### src/rtl/adc_avg_peak_pkg.sv
// Shared constants and helpers for the ADC averaging / peak-hold stage.
// Imported by the interface, the per-channel statistics block and the top.
package adc_avg_peak_pkg;

    localparam int C_ADC_BITS             = 12;
    localparam int C_ADC_CHANNELS         = 4;
    localparam int C_ADC_AVG_LOG2_DEFAULT = 4;

    typedef logic [C_ADC_BITS-1:0] adc_sample_t;

    // Sample counter needs at least one bit even when every sample ends a block.
    function automatic int cnt_width(input int avg_log2);
        return (avg_log2 > 0) ? avg_log2 : 1;
    endfunction

endpackage

### src/rtl/adc_avg_peak_if.sv
// Sample-in / statistics-out bundle between the ADC reader side and the display side.
interface adc_avg_peak_if
    import adc_avg_peak_pkg::*;
#(
    parameter int C_channels = C_ADC_CHANNELS,
    parameter int C_bits     = C_ADC_BITS
);
    logic                         clken;
    logic                         dv;
    logic [C_channels*C_bits-1:0] data;
    logic                         clear_peak;
    logic [C_channels*C_bits-1:0] avg;
    logic                         avg_dv;
    logic [C_channels*C_bits-1:0] peak_min;
    logic [C_channels*C_bits-1:0] peak_max;
    logic                         peak_valid;

    modport master (
        output clken, dv, data, clear_peak,
        input  avg, avg_dv, peak_min, peak_max, peak_valid
    );

    modport slave (
        input  clken, dv, data, clear_peak,
        output avg, avg_dv, peak_min, peak_max, peak_valid
    );
endinterface

### src/rtl/adc_avg_peak_chan_stat.sv
// One channel: block accumulator with truncating average, plus min/max peak hold.
// Accept / block-end / clear strobes come from the parent's shared counter.
module adc_chan_stat
    import adc_avg_peak_pkg::*;
#(
    parameter int C_bits     = C_ADC_BITS,
    parameter int C_avg_log2 = C_ADC_AVG_LOG2_DEFAULT
) (
    input  logic              clk,
    input  logic              rst_n,
    input  logic              accept_i,
    input  logic              block_end_i,
    input  logic              clear_i,
    input  logic [C_bits-1:0] sample_i,
    output logic [C_bits-1:0] avg_o,
    output logic [C_bits-1:0] min_o,
    output logic [C_bits-1:0] max_o
);
    localparam int AW = C_bits + C_avg_log2;

    logic [AW-1:0]     acc_q, acc_d, sum_s;
    logic [C_bits-1:0] avg_q, avg_d;
    logic [C_bits-1:0] min_q, min_d;
    logic [C_bits-1:0] max_q, max_d;

    // Next-state for accumulator, average and peaks.
    always_comb begin
        sum_s = acc_q + AW'(sample_i);
        acc_d = acc_q;
        avg_d = avg_q;
        min_d = min_q;
        max_d = max_q;
        if (block_end_i) begin
            acc_d = {AW{1'b0}};
            avg_d = C_bits'(sum_s >> C_avg_log2);
        end else if (accept_i) begin
            acc_d = sum_s;
        end else begin
            acc_d = acc_q;
        end
        // A clear coinciding with a sample lets that sample seed both registers.
        if (accept_i && clear_i) begin
            min_d = sample_i;
            max_d = sample_i;
        end else if (accept_i) begin
            min_d = (sample_i < min_q) ? sample_i : min_q;
            max_d = (sample_i > max_q) ? sample_i : max_q;
        end else if (clear_i) begin
            min_d = {C_bits{1'b1}};
            max_d = {C_bits{1'b0}};
        end else begin
            min_d = min_q;
            max_d = max_q;
        end
    end

    // State registers.
    always_ff @(posedge clk or negedge rst_n) begin
        if (!rst_n) begin
            acc_q <= {AW{1'b0}};
            avg_q <= {C_bits{1'b0}};
            min_q <= {C_bits{1'b1}};
            max_q <= {C_bits{1'b0}};
        end else begin
            acc_q <= acc_d;
            avg_q <= avg_d;
            min_q <= min_d;
            max_q <= max_d;
        end
    end

    assign avg_o = avg_q;
    assign min_o = min_q;
    assign max_o = max_q;
endmodule

### src/rtl/adc_avg_peak.sv
// Per-channel block averaging and min/max peak hold for the on-screen ADC readout.
// Owns the shared sample counter, avg_dv and peak_valid; channels are replicated.
module adc_avg_peak
    import adc_avg_peak_pkg::*;
#(
    parameter int C_channels = C_ADC_CHANNELS,
    parameter int C_bits     = C_ADC_BITS,
    parameter int C_avg_log2 = C_ADC_AVG_LOG2_DEFAULT
) (
    input  logic           clk,
    input  logic           rst_n,
    adc_avg_peak_if.slave  bus
);
    localparam int             CW       = cnt_width(C_avg_log2);
    localparam logic [CW-1:0]  CNT_LAST = CW'((1 << C_avg_log2) - 1);
    localparam int             W        = C_channels * C_bits;

    logic [CW-1:0] cnt_q, cnt_d;
    logic          avg_dv_q;
    logic          peak_valid_q, peak_valid_d;
    logic          accept_s, clear_s, block_end_s;
    logic [W-1:0]  avg_s, min_s, max_s;

    // Strobe decode and counter / valid next-state.
    always_comb begin
        accept_s     = bus.dv & bus.clken;
        clear_s      = bus.clear_peak & bus.clken;
        block_end_s  = accept_s && (cnt_q == CNT_LAST);
        cnt_d        = cnt_q;
        peak_valid_d = peak_valid_q;
        if (block_end_s) begin
            cnt_d = {CW{1'b0}};
        end else if (accept_s) begin
            cnt_d = cnt_q + CW'(1);
        end else begin
            cnt_d = cnt_q;
        end
        if (accept_s) begin
            peak_valid_d = 1'b1;
        end else if (clear_s) begin
            peak_valid_d = 1'b0;
        end else begin
            peak_valid_d = peak_valid_q;
        end
    end

    // Shared control registers.
    always_ff @(posedge clk or negedge rst_n) begin
        if (!rst_n) begin
            cnt_q        <= {CW{1'b0}};
            avg_dv_q     <= 1'b0;
            peak_valid_q <= 1'b0;
        end else begin
            cnt_q        <= cnt_d;
            avg_dv_q     <= block_end_s;
            peak_valid_q <= peak_valid_d;
        end
    end

    for (genvar ch = 0; ch < C_channels; ch++) begin : g_chan
        adc_chan_stat #(
            .C_bits     (C_bits),
            .C_avg_log2 (C_avg_log2)
        ) u_stat (
            .clk         (clk),
            .rst_n       (rst_n),
            .accept_i    (accept_s),
            .block_end_i (block_end_s),
            .clear_i     (clear_s),
            .sample_i    (bus.data[ch*C_bits +: C_bits]),
            .avg_o       (avg_s[ch*C_bits +: C_bits]),
            .min_o       (min_s[ch*C_bits +: C_bits]),
            .max_o       (max_s[ch*C_bits +: C_bits])
        );
    end

    assign bus.avg        = avg_s;
    assign bus.avg_dv     = avg_dv_q;
    assign bus.peak_min   = min_s;
    assign bus.peak_max   = max_s;
    assign bus.peak_valid = peak_valid_q;
endmodule
### src/flat_wrapper.sv
// flat-port wrapper written by rule: the top's interface ports become plain ports
module adc_avg_peak_flat import adc_avg_peak_pkg::*;
#(
    parameter int C_channels = C_ADC_CHANNELS,
    parameter int C_bits     = C_ADC_BITS,
    parameter int C_avg_log2 = C_ADC_AVG_LOG2_DEFAULT
)
  (clk, rst_n, bus_clken, bus_dv, bus_data, bus_clear_peak, bus_avg, bus_avg_dv, bus_peak_min, bus_peak_max, bus_peak_valid);
  adc_avg_peak_if #(.C_channels(C_channels), .C_bits(C_bits)) bus_i ();
  input  logic clk;
  input  logic rst_n;
  input wire logic [$bits(bus_i.clken)-1:0] bus_clken;
  input wire logic [$bits(bus_i.dv)-1:0] bus_dv;
  input wire logic [$bits(bus_i.data)-1:0] bus_data;
  input wire logic [$bits(bus_i.clear_peak)-1:0] bus_clear_peak;
  output wire logic [$bits(bus_i.avg)-1:0] bus_avg;
  output wire logic [$bits(bus_i.avg_dv)-1:0] bus_avg_dv;
  output wire logic [$bits(bus_i.peak_min)-1:0] bus_peak_min;
  output wire logic [$bits(bus_i.peak_max)-1:0] bus_peak_max;
  output wire logic [$bits(bus_i.peak_valid)-1:0] bus_peak_valid;
  assign bus_i.clken = bus_clken;
  assign bus_i.dv = bus_dv;
  assign bus_i.data = bus_data;
  assign bus_i.clear_peak = bus_clear_peak;
  assign bus_avg = bus_i.avg;
  assign bus_avg_dv = bus_i.avg_dv;
  assign bus_peak_min = bus_i.peak_min;
  assign bus_peak_max = bus_i.peak_max;
  assign bus_peak_valid = bus_i.peak_valid;
  adc_avg_peak #(.C_channels(C_channels), .C_bits(C_bits), .C_avg_log2(C_avg_log2)) u_core (.clk(clk), .rst_n(rst_n), .bus(bus_i));
endmodule
### config.mk
export PLATFORM = asap7
export DESIGN_NAME = adc_avg_peak_flat
export DESIGN_NICKNAME = d
export VERILOG_FILES = /design/src/rtl/adc_avg_peak_pkg.sv /design/src/rtl/adc_avg_peak_if.sv /design/src/rtl/adc_avg_peak_chan_stat.sv /design/src/rtl/adc_avg_peak.sv /design/src/flat_wrapper.sv
export SDC_FILE = /design/constraint.sdc
export NUM_CORES = 1
export LEC_CHECK = 0
export BUFFER_PORTS_ARGS = -buffer_cell BUFx2_ASAP7_75t_R
export CAP_MARGIN = 20
export CORE_AREA = 1.2 1.2 30.7 16.2
export CORNER = WC
export DETAILED_ROUTE_END_ITERATION = 7
export DIE_AREA = 0 0 31.9 17.4
export PLACE_DENSITY = 0.77
export SYNTH_ARGS = -nofsm -noshare
export SYNTH_HDL_FRONTEND = slang
export SYNTH_HIERARCHICAL = 1
export SYNTH_MINIMUM_KEEP_SIZE = 0
export SYNTH_SLANG_ARGS = --single-unit
### constraint.sdc
# times in ps, capacitances in fF
create_clock -name clk -period 899 [get_ports clk]
set_input_delay 0 -clock clk [delete_from_list [all_inputs] [get_ports clk]]
set_output_delay 0 -clock clk [all_outputs]
set_load 5 [all_outputs]
==> impl_metrics.ini, run 1 <==
[sta]
final-hold-violation-count = 2
rsz0062_at_grt = no
clock.fmax_mhz = 1500
worst_pin_slew_ps = 274
slew_headroom_pct = 14.5
period_share_pct = 74.2
slew_viol_final = 0
fin_ws_ps = 232
timing.hold.ws_ps = -2.16
period_needed_ps = 667
skew_ps = 9.03
finalSetupTns_ps = 0
finalSetupViolations = 0

[hold_path]
worstHoldPathType = input pin to asynchronous set/reset pin

[placement]
dp_cells = 2238
dpl_cell_area_sq_um = 255
portBuffers = 198
gp_congestion = 0.584
hpwl_um = 3730
pre_cts_slack_ps = 266

[route]
wl_m3_um = 2450
route.detailed.drc = 0
routedLengthm2_um = 2100
dr_wl_m4_um = 610
first_pass_iters = 6
via_per_inst = 7.60
wl_per_cell_um = 2.21
routed_wl_um = 5320
antenna_left = 0
vias = 18300
drt_iter0_markers = 557

[power]
power_switching_mw = 0.623
switching_share_pct = 42.4
p_leak_nw = 2550
power_density_mw_per_mm2 = 5420
power_mw = 1.47
p_seq_share_pct = 31.1
combPwrFrac_pct = 58.1
ir_worst_vdd_v = 0.00164
clockPowerShare_pct = 10.8
p_int_mw = 0.844

[synth]
synth_comb_area_leader = compound AO/OA/AOI/OAI gates
synth_compound_gate_area_share_pct = 25.0
synth_simple_gate_area_share_pct = 20.7
synthFlopType = DFFASRHQNx1
async_reset_ff_share_pct = 100
avgSynthCellArea_sq_um = 0.132
synth_area_sq_um = 236
ys_types = 40
syn_inst = 1793
ys_warn_count = 37
ys_seq_area_share_pct = 34.3
ys_seq_elements = 214
synth_adder_area_share_pct = 0.567
synth-xor-area-share_pct = 9.70

[die]
die_h_um = 17.4
die_w_um = 31.9
fp-row-count = 55
initial_core_util_pct = 54.1
pin_count = 199
fp.coreArea_sq_um = 437
die_area_sq_um = 555

[clock_tree]
clock-root-buffer = BUFx8
cts_max_path_buffers = 3
numCtsBuffers = 13
h-tree-depth = 1
cts_hold_buf = 150
path_clk_slew_ps = 25
clk_latency_ps = 114
cts_setup_buffers = 0
cts_tree = done
cts.sink_count = 214

[layout]
nets = 2322
antenna_cells = 0
finalNonFillerCells = 2406
final_core_util_pct = 62.0
drive_gt1_share_pct = 36.7
syn_to_final_growth_pct = 14.6
final_area_sq_um = 271

[grt]
grt_pass1_wl_um = 8370
first_global_vias = 16400
grt_max_degree = 66
grt_usage_pct = 11.3
grt.overflow.total = 0

[outcome]
violations = hold timing
outcome = finished, violations left

[worst_setup_path]
crit_fanout = 17
reg2reg_from = u_core/g_chan[0].u_stat/max_o[7]
crit_path_start_kind = flop
worstPathRequired_ps = 980
critPathKind = flop to flop
setup.worst_path.start = u_core/g_chan[0].u_stat/max_o[7]
cp.arrival_ps = 748
end_kind = flop

[flow_run]
maxCapViolCount = 0
==> logic make-up (layout without fill, tap and decap cells) <==
kind of cell    Yosys count  after routing
simple gates            538            538
compound gates          490            490
buf+inv                 395            661
flops                   214            214
xor+xnor                143            143
fa+ha+maj                 8              8
other cells               5            214
==> path summary, 6_finish.rpt <==
path                                                endpoint  slack (ps)  cells after the start
min in group clk            u_core/g_chan[1].u_stat/max_o[6]           5                      5
hold reg to reg             u_core/g_chan[3].u_stat/max_o[4]          92                      1
setup / recovery           u_core/g_chan[0].u_stat/max_o[11]         232                      9
max in group asynchronous   u_core/g_chan[1].u_stat/min_o[5]         744                      5
hold / removal              u_core/g_chan[3].u_stat/max_o[7]          -2                      5
setup reg to reg           u_core/g_chan[0].u_stat/max_o[11]         232                      9
==> critical path: stages, from the launching register on <==
cell	delay [ps]
DFFASRHQNx1	120
XOR2x2	60
AND5x1	40
OA211x2	56
OA211x2	50
OAI21x1	127
BUFx2	101
AOI21x1	23
BUFx2	38
AOI21x1	18
==> routing by layer <==
layer	track usage (%)	part of all wire, %
M7	0	0
M6	0	0
M5	1.84	3.1
M4	2.52	11
M3	21.5	46
M2	29.6	39
==> flip-flops by register name, indices dropped and copies added (netlist names) <==
| signal | flops |
|---|---|
| u_core/g_chan.u_stat/avg_o | 48 |
| u_core/g_chan.u_stat/acc_q | 64 |
| u_core/g_chan.u_stat/min_o | 48 |
| u_core/bus.peak_valid | 1 |
| u_core/cnt_q | 4 |
| u_core/g_chan.u_stat/max_o | 48 |
| u_core/bus.avg_dv | 1 |
==> cells in the mapped netlist (8+ instances only) <==
cell	number	area share, %
OR2x2	36	1.3
XNOR2x2	64	4.3
INVx1	271	5.0
AND3x1	48	1.8
AO211x2	8	0.79
OA21x2	36	1.6
AO31x2	8	0.79
XOR2x2	79	5.4
BUFx2	72	2.2
AOI21x1	120	5.9
BUFx4f	20	0.99
BUFx6f	8	0.49
AO32x1	24	1.2
OR3x1	89	3.3
AO221x1	36	2.2
AND5x1	8	0.39
OA211x2	76	3.7
NOR2x1	77	2.8
AOI221x1	8	0.69
OR4x1	13	0.56
OAI21x1	22	1.1
AO22x1	32	1.8
NOR3x1	12	0.81
AND2x2	114	4.2
AO21x1	96	3.6
AND4x1	16	0.69
BUFx3	24	0.89
NAND2x1	120	4.4
DFFASRHQNx1	214	34
==> power groups by stage <==
stage / Combinational [mW] / Sequential, mW / Clock [mW]
2_1_floorplan: 0.715 / 0.442 / 0
3_3_place_gp: 0.821 / 0.456 / 0
3_5_place_dp: 0.830 / 0.459 / 0
4_1_cts: 0.851 / 0.455 / 0.161
5_1_grt: 0.891 / 0.464 / 0.167
6_report: 0.853 / 0.457 / 0.159
==> cells in the final DEF (no fill, tap or decap), types with 10 or more instances in the layout <==
master	count
XOR2x2	79
AO221x1	36
AOI21x1	120
AND4x1	16
OR3x1	89
AND3x1	48
OR4x1	13
OA211x2	76
NAND2x1	120
BUFx2	363
XNOR2x2	64
OR2x2	36
AND2x2	114
OAI21x1	22
AO22x1	32
NOR2x1	77
DFFASRHQNx1	214
TIEHIx1	214
AO32x1	24
INVx1	270
NOR3x1	12
BUFx16f	10
AO21x1	96
OA21x2	36
==> cell type report <==
type,instances,area (sq um)
fillers,2326,166
multi-input cells,1179,132
flip-flops and latches,214,81.1
repair buffers,372,27.6
inverters,271,11.9
tie cells,214,9.36
clock buffers,17,4.49
well taps,138,4.02
clock inverters,1,0.102
(Power assumes the default switching activity.)
==> run 2: changes to the inputs <==
--- a/config.mk
+++ b/config.mk
@@ -11,7 +11,7 @@
 export CORNER = WC
 export DETAILED_ROUTE_END_ITERATION = 7
 export DIE_AREA = 0 0 31.9 17.4
-export PLACE_DENSITY = 0.77
+export PLACE_DENSITY = 0.79
 export SYNTH_ARGS = -nofsm -noshare
 export SYNTH_HDL_FRONTEND = slang
 export SYNTH_HIERARCHICAL = 1
==> constraint.sdc (replaced) <==
# times in ps, capacitances in fF
create_clock -name clk -period 581 [get_ports clk]
set_input_delay 0 -clock clk [delete_from_list [all_inputs] [get_ports clk]]
set_output_delay 0 -clock clk [all_outputs]
set_load 5 [all_outputs]
==> run 2 against run 1 <==
The run still ends with hold timing unresolved. Sequential share of layout area down 0.29 points. Setup slack worse by 220 ps. Via count increased by 2.3%. Clock skew is 2.4 ps higher. Die area stayed put. Combinational power rose by 55%. Hold slack improved by 1.2 ps. Critical path type unchanged.
==> impl_metrics.ini, run 2 (synthesis gave the netlist of run 1 again) <==
[worst_setup_path]
reg2reg_from = u_core/g_chan[1].u_stat/acc_q[0]
crit_fanout = 8
critPathSlowestCell = DFFASRHQNx1
r2r_slack_ps = 10
worstPathRequired_ps = 689
regToRegEndpoint = u_core/g_chan[1].u_stat/avg_o[8]
cp.arrival_ps = 679
end_kind = flop
cp_slowest_stage_delay_ps = 101
rr_worst_depth = 9
critPathKind = flop to flop
crit_path_start_kind = flop
critical_path.cell_chain = NOR2x1, FAx1, INVx1, OA211x2, OA31x2, OR3x1, AOI21x1, XNOR2x2, OA21x2

[die]
fp.coreArea_sq_um = 437
die_w_um = 31.9
die_area_sq_um = 555
pin_count = 199
fp-row-count = 55
initial_core_util_pct = 54.1
die_h_um = 17.4

[placement]
portBuffers = 198
hpwl_um = 3810
dpl_cell_area_sq_um = 256
pre_cts_slack_ps = 18.8
gp_congestion = 0.610

[sta]
rsz0062_at_grt = no
timing.hold.ws_ps = -0.962
slew_viol_final = 0
period_needed_ps = 571
skew_ps = 11.5
worst_pin_slew_ps = 216
clock.fmax_mhz = 1750
finalSetupTns_ps = 0
finalSetupViolations = 0
fin_ws_ps = 9.59
final-hold-violation-count = 1
slew_headroom_pct = 32.5
period_share_pct = 98.3

[grt]
grt_usage_pct = 11.5
grt_max_degree = 66
first_global_vias = 16600
grt.overflow.total = 0
grt_pass1_wl_um = 8500

[layout]
final_area_sq_um = 274
syn_to_final_growth_pct = 15.7
fill_cells = 2206
seq_area_sq_um = 81.1
largest_reg_flops = 64
nets = 2344
largest-register = u_core/g_chan.u_stat/acc_q
antenna_cells = 0
layout_commonest_cell = BUFx2
mostFrequentLayoutCells = BUFx2, INVx1, DFFASRHQNx1, TIEHIx1
final_core_util_pct = 62.6
drive_gt1_share_pct = 37.5
multiInputGateArea_sq_um = 132

[power]
power_density_mw_per_mm2 = 8410
ir_worst_vdd_v = 0.00272
p_leak_nw = 2600

[clock_tree]
cts_setup_buffers = 0
cts_tree = done
clock-root-buffer = BUFx8
clk_latency_ps = 119
h-tree-depth = 1
cts.sink_count = 214
path_clk_slew_ps = 24
cts_max_path_buffers = 3
numCtsBuffers = 14

[outcome]
violations = hold timing
outcome = finished, violations left

[flow_run]
maxCapViolCount = 0

[route]
via_per_inst = 7.69
route.detailed.drc = 0
first_pass_iters = 4
wl_per_cell_um = 2.24
drt_iter0_markers = 473
vias = 18700
antenna_left = 0
routed_wl_um = 5450

[hold_path]
worstHoldPathType = input pin to asynchronous set/reset pin
[run 2: changes by cell type in the layout (fill, tap and decap cells not counted), sizes merged]
cell	delta
BUF	+26
[run 2: worst max path at each step]
stage                                startpoint                                to  slack (ps)  depth (start not counted)
2_1_floorplan  u_core/g_chan[0].u_stat/acc_q[0]  u_core/g_chan[0].u_stat/avg_o[6]          61                         10
3_3_place_gp   u_core/g_chan[3].u_stat/acc_q[0]  u_core/g_chan[3].u_stat/avg_o[8]          34                          9
3_5_place_dp   u_core/g_chan[3].u_stat/acc_q[0]  u_core/g_chan[3].u_stat/avg_o[8]          19                          9
4_1_cts        u_core/g_chan[1].u_stat/acc_q[0]  u_core/g_chan[1].u_stat/avg_o[8]          20                          9
5_1_grt        u_core/g_chan[1].u_stat/acc_q[0]  u_core/g_chan[1].u_stat/avg_o[8]           1                          9
6_report       u_core/g_chan[1].u_stat/acc_q[0]  u_core/g_chan[1].u_stat/avg_o[8]          10                          9
[run 2: layer usage]
metal	part of all wire, %	up-vias	track usage (%)	wire length (um)
M3	46	1484	21.9	2490
M7	0	-	0	0
M4	12	212	2.48	679
M5	3.7	0	2.36	202
M1	-	6780	-	-
M6	0	0	0	0
M2	38	10200	29.9	2070
[run 2: timing repair]
item                                    4_1_cts  5_1_grt
endpoints found under the setup margin        0        1
hold buffers                                160        0
hold endpoints to repair                    184        0
[run 2: final cells by class]
cell class	instances	area share, %
flip-flops and latches	214	29.7
tie cells	214	3.42
clock buffers	22	1.92
well taps	138	1.47
inverters	271	4.35
clock inverters	1	0.0266
repair buffers	393	10.8
multi-input cells	1179	48.4
[run 2: stage by stage]
stage	cells	power [mW]	hold slack (ps)
floorplan	2002	1.79	-42.8
global placement	2249	1.98	30.4
detailed placement	2249	2.00	32.2
CTS	2432	2.30	0.0960
global route	2432	2.38	2.01
finish	2432	2.30	-0.962
[run 2: power by group]
| group | switching, mW | internal [mW] | leakage, nW |
|---|---|---|---|
| Combinational | 0.680 | 0.642 | 1930 |
| Clock | 0.124 | 0.146 | 111 |
| Sequential | 0.167 | 0.541 | 557 |
[run 2: critical path: cells and delay by family, from the launching register on]
family	cells	cell delay (ps)
flip-flops	1	101
AND/OR/NAND/NOR	2	117
XOR/XNOR	1	63
AO/OA/AOI/OAI	4	189
buffers and inverters	1	24
adder cells (fa/ha/maj)	1	62
==> run 3: changes to the inputs <==
--- a/config.mk
+++ b/config.mk
@@ -11,7 +11,7 @@
 export CORNER = WC
 export DETAILED_ROUTE_END_ITERATION = 7
 export DIE_AREA = 0 0 31.9 17.4
-export PLACE_DENSITY = 0.79
+export PLACE_DENSITY = 0.78
 export SYNTH_ARGS = -nofsm -noshare
 export SYNTH_HDL_FRONTEND = slang
 export SYNTH_HIERARCHICAL = 1
==> run 3 against run 2 <==
Final area about the same. Clock skew shrank 0.50 ps. Flip-flop and latch count unchanged. Highest routed layer unchanged. The flow now finishes without violations.
==> impl_metrics.ini, run 3 (synthesis gave the netlist of run 1 again) <==
[die]
initial_core_util_pct = 54.1
fp.coreArea_sq_um = 437
die_h_um = 17.4
die_area_sq_um = 555
die_w_um = 31.9
fp-row-count = 55
pin_count = 199

[placement]
portBuffers = 198
hpwl_um = 3830
pre_cts_slack_ps = 17.0
gp_congestion = 0.589

[worst_setup_path]
critPathSlowestCell = DFFASRHQNx1
regToRegEndpoint = u_core/g_chan[0].u_stat/avg_o[8]
critPathKind = flop to flop
end_kind = flop
cp.arrival_ps = 662
rr_worst_depth = 9
worstPathRequired_ps = 689
cp_slowest_stage_delay_ps = 103
critical_path.cell_chain = NOR2x1, FAx1, INVx1, OA211x2, OA31x2, OR3x2, AOI21x1, XNOR2x2, OA21x2
r2r_slack_ps = 27
reg2reg_from = u_core/g_chan[0].u_stat/acc_q[0]
crit_path_start_kind = flop
crit_fanout = 8

[power]
power_switching_mw = 0.969
p_int_mw = 1.33
clockPowerShare_pct = 11.7
p_leak_nw = 2590
switching_share_pct = 42.2
ir_worst_vdd_v = 0.00261
power_density_mw_per_mm2 = 8400
combPwrFrac_pct = 57.5
p_seq_share_pct = 30.8

[route]
antenna_left = 0
wl_per_cell_um = 2.23
first_pass_iters = 6
drt_iter0_markers = 501
routed_wl_um = 5430
via_per_inst = 7.59
route.detailed.drc = 0
vias = 18400

[layout]
largest_reg_flops = 64
largest-register = u_core/g_chan.u_stat/acc_q
seq_area_sq_um = 81.1
multiInputGateArea_sq_um = 132
drive_gt1_share_pct = 37.5
nets = 2345
antenna_cells = 0
syn_to_final_growth_pct = 15.7
fill_cells = 2247
mostFrequentLayoutCells = BUFx2, INVx1, DFFASRHQNx1, TIEHIx1
layout_commonest_cell = BUFx2

[grt]
grt_pass1_wl_um = 8530
grt.busiest_layer = M2
grt.overflow.total = 0
grt_util_m3_pct = 22.2
grt_use_m2_pct = 30.4
first_global_vias = 16500
grt_util_m4_pct = 2.16
grt_max_degree = 53
grt_usage_pct = 11.6

[clock_tree]
h-tree-depth = 1
cts_max_path_buffers = 3
path_clk_slew_ps = 22
cts.sink_count = 214
clock-root-buffer = BUFx8
cts_setup_buffers = 0
clk_latency_ps = 118
cts_tree = done
numCtsBuffers = 14

[sta]
finalSetupTns_ps = 0
clock.fmax_mhz = 1800
fin_ws_ps = 26.9
period_share_pct = 95.4
finalSetupViolations = 0
worst_pin_slew_ps = 237
slew_viol_final = 0
period_needed_ps = 554
skew_ps = 11.0
slew_headroom_pct = 25.8
final-hold-violation-count = 0
rsz0062_at_grt = no

[hold_path]
worstHoldPathType = input pin to asynchronous set/reset pin

[outcome]
outcome = finished, final reports clean

[flow_run]
maxCapViolCount = 0
==> run 3: changes by cell type in the layout (fill, tap and decap cells not counted) <==
cell        before  now
BUFx6f           5    1
OR3x2            1    2
OR3x1           88   87
CKINVDCx10       0    1
INVx3            1    0
BUFx3            6    9
==> run 3: metal layers <==
layer / part of all wire, % / up-vias / routed length (um)
M1: - / 6780 / -
M7: 0 / - / 0
M6: 0 / 0 / 0
M2: 39 / 10100 / 2100
M5: 3.3 / 0 / 180
M4: 12 / 202 / 640
M3: 46 / 1319 / 2510
==> run 3: critical path: cells and delay by family, from the launching register on <==
| family | cells | cell delay [ps] |
|---|---|---|
| AOI/OAI and AO/OA | 4 | 182 |
| xor gates and xnor gates | 1 | 63 |
| adders and majority gates | 1 | 59 |
| buffers and inverters | 1 | 23 |
| DFF | 1 | 103 |
| and+or+nand+nor | 2 | 112 |
==> run 3: power groups by stage <==
stage	clock [mW]	sequential (mW)	combinational [mW]
floorplan	0	0.684	1.11
global placement	0	0.708	1.27
detailed placement	0	0.711	1.29
CTS	0.271	0.706	1.32
global route	0.282	0.720	1.38
finish	0.269	0.708	1.32
==> run 3: how the worst max path moves through the flow <==
stage / start / to / cells past startpoint
after detailed placement: u_core/g_chan[3].u_stat/acc_q[0] / u_core/g_chan[3].u_stat/acc_q[14] / 9
final: u_core/g_chan[0].u_stat/acc_q[0] / u_core/g_chan[0].u_stat/avg_o[8] / 9
after global placement: u_core/g_chan[3].u_stat/acc_q[0] / u_core/g_chan[3].u_stat/avg_o[8] / 9
after floorplan: u_core/g_chan[0].u_stat/acc_q[0] / u_core/g_chan[0].u_stat/avg_o[6] / 10
after CTS: u_core/g_chan[0].u_stat/acc_q[0] / u_core/g_chan[0].u_stat/avg_o[8] / 9
after global routing: u_core/g_chan[0].u_stat/acc_q[0] / u_core/g_chan[0].u_stat/avg_o[8] / 9
==> run 3: repair_timing <==
action                                 in CTS  in global routing
setup endpoints to repair                   0                  5
hold buffers                              161                  0
endpoints found under the hold margin     256                  0
==> run 3: final cells by class <==
type                    count  share of cell area [%]
clock buffers              20                    1.87
clock inverters             1                   0.128
inverters                 271                    4.35
multi-input cells        1179                    48.4
flip-flops and latches    214                    29.7
well taps                 138                    1.47
tie cells                 214                    3.42
repair buffers            394                    10.7
==> run 3: stage by stage <==
stage | util [%] | power (mW) | cells | hold slack (ps) | area (sq um)
finish | 62.6 | 2.30 | 2431 | 5.09 | 274
global route | 62.6 | 2.39 | 2431 | 3.02 | 274
floorplan | - | 1.79 | 2002 | -42.8 | 246
detailed placement | 58.6 | 2.00 | 2249 | 20.2 | 256
CTS | 62.6 | 2.30 | 2431 | 0.0601 | 274
global placement | 58.6 | 1.98 | 2249 | 20.2 | 256
